$ cat config.mk
export PLATFORM = ihp-sg13g2
export DESIGN_NAME = prog_mem_ld
export DESIGN_NICKNAME = d
export VERILOG_FILES = /design/src/rtl/prog_mem_ld.sv
export SDC_FILE = /design/constraint.sdc
export NUM_CORES = 1
export LEC_CHECK = 0
export BUFFER_PORTS_ARGS = -buffer_cell sg13g2_buf_2
export CORE_AREA = 17 17 157 160
export CTS_CLUSTER_DIAMETER = 40
export DETAILED_ROUTE_END_ITERATION = 7
export DIE_AREA = 0 0 174 177
export GPL_TIMING_DRIVEN = 0
export PLACE_DENSITY = 0.93
export SLEW_MARGIN = 20
export SYNTH_ARGS = -nofsm -noshare
export SYNTH_HDL_FRONTEND = slang
export SYNTH_SLANG_ARGS = --single-unit
$ cat constraint.sdc
create_clock -name clk -period 1.6 [get_ports clk]
set_input_delay 0.16 -clock clk [delete_from_list [all_inputs] [get_ports clk]]
set_output_delay 0.16 -clock clk [all_outputs]
set_load 0.01 [all_outputs]
$ cat src/rtl/prog_mem_ld.sv
// Writable program memory: registered fetch port plus a full-array byte-stream loader.
// Optional load checksum enabled by defining PROG_MEM_LD_CSUM_EN.
module prog_mem_ld #(
  parameter int unsigned          ADDR_W = 4,
  parameter int unsigned          DATA_W = 8,
  parameter logic [DATA_W-1:0]    FILL   = '0
) (
  input  logic              clk,
  input  logic              n_reset,
  input  logic [ADDR_W-1:0] ad,
  input  logic              rd_en,
  // fetched word; 'do' is a reserved word, hence dout
  output logic [DATA_W-1:0] dout,
  output logic              do_valid,
  input  logic              ld_start,
  input  logic              ld_valid,
  input  logic [DATA_W-1:0] ld_data,
  output logic              ld_ready,
  output logic              ld_done,
  output logic              busy,
  output logic [DATA_W-1:0] ld_csum
);

  localparam int unsigned DEPTH = 2 ** ADDR_W;
  localparam logic [ADDR_W-1:0] LAST = '1;

  typedef enum logic [1:0] {
    S_CLEAR = 2'd0,
    S_IDLE  = 2'd1,
    S_LOAD  = 2'd2,
    S_DONE  = 2'd3
  } state_t;

  state_t              state, state_n;
  logic [ADDR_W-1:0]   cnt, cnt_n;
  logic                wr_en;
  logic [DATA_W-1:0]   wr_data;
  logic [DATA_W-1:0]   mem [DEPTH];

  always_ff @(posedge clk or negedge n_reset) begin
    if (!n_reset) begin
      state <= S_CLEAR;
      cnt   <= '0;
    end else begin
      state <= state_n;
      cnt   <= cnt_n;
    end
  end

  always_comb begin
    state_n = state;
    cnt_n   = cnt;
    wr_en   = 1'b0;
    wr_data = FILL;
    case (state)
      S_CLEAR: begin
        wr_en = 1'b1;
        cnt_n = cnt + 1'b1;
        if (cnt == LAST) state_n = S_IDLE;
      end
      S_IDLE: begin
        if (ld_start) begin
          state_n = S_LOAD;
          cnt_n   = '0;
        end
      end
      S_LOAD: begin
        if (ld_valid) begin
          wr_en   = 1'b1;
          wr_data = ld_data;
          cnt_n   = cnt + 1'b1;
          if (cnt == LAST) state_n = S_DONE;
        end
      end
      S_DONE:  state_n = S_IDLE;
      default: state_n = S_CLEAR;
    endcase
  end

  assign busy     = (state == S_CLEAR) || (state == S_LOAD);
  assign ld_ready = (state == S_LOAD);
  assign ld_done  = (state == S_DONE);

  // Array has no reset; CLEAR rewrites every word after each reset release.
  always_ff @(posedge clk) begin
    if (wr_en) mem[cnt] <= wr_data;
  end

  always_ff @(posedge clk or negedge n_reset) begin
    if (!n_reset) begin
      dout     <= '0;
      do_valid <= 1'b0;
    end else begin
      do_valid <= 1'b0;
      if ((state == S_IDLE) && rd_en) begin
        dout     <= mem[ad];
        do_valid <= 1'b1;
      end
    end
  end

`ifdef PROG_MEM_LD_CSUM_EN
  logic              csum_clr;
  logic              csum_add;
  logic [DATA_W-1:0] csum_q;

  assign csum_clr = (state == S_IDLE) && ld_start;
  assign csum_add = (state == S_LOAD) && ld_valid;

  always_ff @(posedge clk or negedge n_reset) begin
    if (!n_reset)      csum_q <= '0;
    else if (csum_clr) csum_q <= '0;
    else if (csum_add) csum_q <= csum_q + ld_data;
  end

  assign ld_csum = csum_q;
`else
  assign ld_csum = '0;
`endif

endmodule
==> results_dict.tcl, run 1 <==
set metrics [dict create \
    status "complete, but fails checks" \
    violations "fanout limit" \
    crit_path_cell_trace "inv_1, nand4_1, buf_2, nor3_1, buf_4, buf_1, mux2_1" \
    vias_per_cell 6.48 \
    rows 37 \
    dieArea_um2 30800 \
    drv_cap 0 \
    synth_warnings 1 \
    power_leakage_nw 398 \
    drv_slew 0 \
    overflow 0 \
    hold_path_class "input port to flop" \
    clkLatencyLatePin_ns 0.37 \
    end_kind "flop" \
    io_pins 37 \
    die_h_um 177 \
    drive_gt1_frac 0.181 \
    cts.htree.levels 5 \
    drtAntennaViolNets 0 \
    synth_cell_types 27 \
    postPlaceCellArea_um2 13900 \
    synth_seq_cells 143 \
    clockBufferDepth 3 \
    cts_hold_buf 0 \
    syn_area_um2 12600 \
    nWellTaps 0 \
    instances_no_fill 711 \
    setup_viol 0 \
    syn_to_final_growth_pct 23.6 \
    rsz0062_at_grt "false" \
    drtPass1Iterations 4 \
    crit_buf_inv 4 \
    grt_first_pass_wirelength_mm 38.8 \
    fanout_violations 1 \
    place_ws_ns -0.0947 \
    hold_ws_ns 0.0957 \
    port_buffers 24 \
    mostFrequentLayoutCells "dfrbpq_1 (143), mux2_1 (141), tiehi (128)" \
    fill_cells 627 \
    route.detailed.drc 0 \
    p_per_area_nw_per_um2 953 \
    core_area_um2 19500 \
    place_hpwl_mm 16.5 \
    worst-slew-pin-transition_ns 0.424 \
    ff2ff_path_depth 7 \
    via_count 4608 \
    gr-usage-metal2 0.310 \
    drtIter0Drc 363 \
    top_usage_layer "Metal2" \
    wl_mm 26.0 \
    fin_area_um2 15500 \
    grtUsagemetal3 0.167 \
    grt_max_degree 17 \
    crit_fanout 8 \
    grt_antenna_before_repair 0 \
    max_stage_delay_ns 0.28 \
    cts_sinks 143 \
    die_x_um 174 \
    wl_per_cell_um 36.5 \
    crit_type "flop to flop" \
    worst_path_max_delay_cell "buf_1" \
    cp.arrival_ns 1.76 \
    cp-start-kind "flop" \
    first_global_vias 4870 \
    finalWorstSetupSlack_ns 0.0773 \
    hold_viol_final 0 \
    clk_pin_slew_ns 0.03 \
    cp_top_family "buffers and inverters" \
    cts_buffers 49 \
    whs_path_depth 3 \
    slew_headroom 0.831 \
    gp_congestion 0.461 \
    ys_seq_area_frac 0.558 \
    crit_cells 7 \
    final_nets 715 \
    clock.fmax_mhz 657 \
    fin_skew_ns 0.00904 \
    cts_tree "done" \
    metal4_usage 0.0100 \
    cts-root-buf "buf_8" \
    worst_ep_required_time_ns 1.84 \
    vdd_drop_max_uv 6550 \
    fin_crit_sh 0.952 \
    dp_cells 646 \
    layout_commonest_cell "dfrbpq_1" \
    syn_avg_cell_area_um2 26.9 \
    grtUsageTotal 0.117 \
    initial_utilization 0.643 \
    syn_inst 466 \
    min_period_ns 1.52 \
    diodes 0 \
]
worst reg2reg max path, stage by stage, from the launching register on:
cell and delay (ns):
dfrbpq_1 0.23, inv_1 0.13, nand4_1 0.13, buf_2 0.13, nor3_1 0.12, buf_4 0.14
buf_1 0.28, mux2_1 0.25
Yosys cell counts:
master,n,area share
nor2b_1,8,0.0058
nand3_1,6,0.0043
nand4_1,1,0.00087
inv_1,8,0.0035
nor3_1,3,0.0022
nor2_1,4,0.0023
o21ai_1,13,0.0094
buf_4,21,0.024
nor2b_2,2,0.0020
nand2_1,12,0.0069
nand3b_1,1,0.0010
buf_1,10,0.0058
buf_2,6,0.0043
dfrbpq_1,143,0.56
nor2_2,2,0.0017
a22oi_1,8,0.0069
xnor2_1,2,0.0023
nand2b_1,3,0.0022
a21oi_1,3,0.0022
a21o_1,2,0.0020
mux4_1,32,0.097
nor4_2,3,0.0052
and2_1,10,0.0072
tiehi,1,0.00058
buf_8,20,0.038
mux2_1,141,0.20
tielo,1,0.00058
path summary, 6_finish.rpt:
| path | from | slack (ns) | end |
|---|---|---|---|
| hold / removal | ld_start | 0.1 | state[1] |
| setup reg to reg | state[0] | 0.08 | mem[15][2] |
| setup / recovery | state[0] | 0.08 | mem[15][2] |
| min in group asynchronous | n_reset | 0.28 | dout[5] |
| max in group asynchronous | n_reset | 1.02 | cnt[1] |
| hold reg to reg | mem[6][6] | 0.31 | mem[6][6] |
layer usage:
metal | vias up | routed length [um]
Metal3 | 202 | 10600
Metal5 | - | 94
Metal4 | 5 | 1820
Metal2 | 2236 | 13500
Metal1 | 2165 | -
flip-flops by register name (all words and copies together), names as in the netlist:
signal	flops
cnt	4
mem	128
dout	8
do_valid	1
state	2
report_power, final:
group          internal (mW)  total [mW]  switching [mW]
registers               6.89        7.49           0.597
clock network           2.99        4.32            1.33
logic                   1.75        2.97            1.23
layout make-up:
class                      instances  area, um^2  area share
buffer                            57         904      0.0582
sequential                       143        7010       0.451
clock inverter                    15        81.6     0.00526
tie                              136         987      0.0636
inverter                           8        43.5     0.00281
multi-input combinational        256        4590       0.296
clock buffer                      49        1500      0.0969
timing repair buffer              47         403      0.0260
cells by family after synthesis:
logic type      Yosys count  synth area share
xor+xnor                  2           0.00231
simple gates             55            0.0418
compound gates           26            0.0205
other cells               2           0.00116
flops                   143             0.558
mux                     173             0.301
buf+inv                  65            0.0754
through the flow:
step	util	total power, mW	TNS [ns]
after CTS	0.793	14.7	0
after global placement	0.704	10.0	0
after detailed placement	0.712	10.3	-0.206
after global routing	0.794	15.2	0
after floorplan	-	9.50	0
final	0.794	14.8	0
repair_timing:
item                                    in CTS  in global routing
resized for setup                            0                  1
endpoints found under the setup margin       0                 10
setup buffers                                0                  1
(Power assumes the default switching activity.)
==> inputs of run 2 (changes only) <==
CORE_AREA = 17 17 171 174   (was 17 17 157 160)
DIE_AREA = 0 0 188 191   (was 0 0 174 177)
PLACE_DENSITY = 0.83   (was 0.93)
SLEW_MARGIN = 40   (was 20)
clock period = 1.3 ns   (was 1.6 ns; I/O delays follow)
==> results_dict.tcl, run 2 (synthesis results as in run 1) <==
set metrics [dict create \
    crit_type "flop to flop" \
    wl_metal3_mm 9.66 \
    initial_utilization 0.527 \
    instances_no_fill 712 \
    drtPass1Iterations 4 \
    cts_tree "done" \
    mostFrequentLayoutCells "dfrbpq_1 (142), mux2_1 (141), tiehi (128)" \
    grtUsageTotal 0.0900 \
    clkLatencyLatePin_ns 0.37 \
    max_stage_delay_ns 0.19 \
    clock.fmax_mhz 813 \
    hold_ws_ns 0.0486 \
    place_ws_ns -0.351 \
    worst_path_max_delay_cell "dfrbpq_1" \
    worst-slew-pin-transition_ns 0.407 \
    largest_registers "mem (128), dout (8), cnt (4)" \
    io_pins 37 \
    fin_area_um2 15600 \
    drv_slew 0 \
    grt_first_pass_wirelength_mm 35.5 \
    nWellTaps 0 \
    crit_fanout 8 \
    postPlaceCellArea_um2 13900 \
    vias_per_cell 6.01 \
    worst_ep_required_time_ns 1.54 \
    setup_viol 0 \
    cts.htree.levels 5 \
    syn_to_final_growth_pct 24.6 \
    diodes 0 \
    violations "fanout limit" \
    power_leakage_nw 648 \
    drtIter0Drc 222 \
    place_hpwl_mm 16.6 \
    core_area_um2 23800 \
    wl_metal2_mm 13.1 \
    cts_sinks 143 \
    end_kind "flop" \
    clockBufferDepth 3 \
    grt_antenna_before_repair 0 \
    dieArea_um2 35900 \
    rsz0062_at_grt "false" \
    rows 41 \
    regMostFlops "mem" \
    wl_per_cell_um 33.1 \
    finalWorstSetupSlack_ns 0.0707 \
    dp_cells 646 \
    die_x_um 188 \
    route.detailed.drc 0 \
    slew_headroom 0.838 \
    crit_path_cell_trace "buf_8, nor2b_2, and2_1, buf_8, and2_1, buf_8, buf_8, buf_4, mux2_1" \
    fin_crit_sh 0.946 \
    port_buffers 24 \
    clk_pin_slew_ns 0.03 \
    cts_buffers 49 \
    min_period_ns 1.23 \
    drtAntennaViolNets 0 \
    largest_register_ffs 128 \
    fin_skew_ns 0.00972 \
    status "complete, but fails checks" \
    first_global_vias 4611 \
    cp-start-kind "flop" \
    overflow 0 \
    drv_cap 0 \
    drive_gt1_frac 0.205 \
    cts-root-buf "buf_8" \
    layout_commonest_cell "dfrbpq_1" \
    crit_top_cell "buf_8" \
    wl_metal4_um 817 \
    vdd_drop_max_uv 7900 \
    highest_layer "Metal4" \
    final_nets 716 \
    via_count 4277 \
    p_per_area_nw_per_um2 1160 \
    cp.arrival_ns 1.47 \
    post-route-util 0.657 \
    gp_congestion 0.493 \
    grt_max_degree 17 \
    hold_path_class "input port to flop" \
    die_h_um 191 \
    hold_viol_final 0 \
    fanout_violations 1 \
    wl_mm 23.6 \
]
## run 2: path summary, 6_finish.rpt
path	from	endpoint	slack, ns	cells after the start
setup / recovery	state[1]	mem[7][0]	0.07	9
hold / removal	ld_start	state[1]	0.05	3
setup reg to reg	state[1]	mem[7][0]	0.07	9
hold reg to reg	dout[1]	dout[1]	0.30	2
max in group asynchronous	n_reset	do_valid	0.72	3
min in group asynchronous	n_reset	dout[2]	0.26	2
## run 2: metrics by stage
stage          TNS [ns]  power, mW
4_1_cts               0       18.0
6_report              0       18.1
2_1_floorplan         0       11.7
3_5_place_dp      -5.50       12.7
3_3_place_gp          0       12.4
5_1_grt               0       18.7
## run 2: area by class of cell
cell class	instances	area, um^2
clock inverters	15	81.6
plain buffers	57	909
repair buffers	48	504
fillers	1013	8160
multi-input cells	256	4600
clock buffers	49	1500
inverters	8	45.4
flip-flops and latches	143	7010
tie cells	136	987
## run 2: timing repair
action,CTS,global route
pin swaps,2,4
endpoints found under the setup margin,81,64
hold endpoints to repair,0,0
hold buffers,0,0
gates cloned,0,0
gates resized for setup,19,15
setup buffers,0,2
## run 2: power by group
part           switching, mW  internal, mW
Sequential             0.682          8.49
Combinational           1.42          2.23
Clock                   1.61          3.68
## run 2: critical path: cells and delay by family (launching register included)
family	cells	cell delay [ns]
buf+inv	5	0.44
simple gates	3	0.34
flops	1	0.19
mux	1	0.11
## run 2: metal layers
metal / vias to the layer above / global-route usage
Metal5: - / 0
Metal4: 0 / 0.000632
Metal3: 99 / 0.131
Metal2: 2014 / 0.243
Metal1: 2164 / -
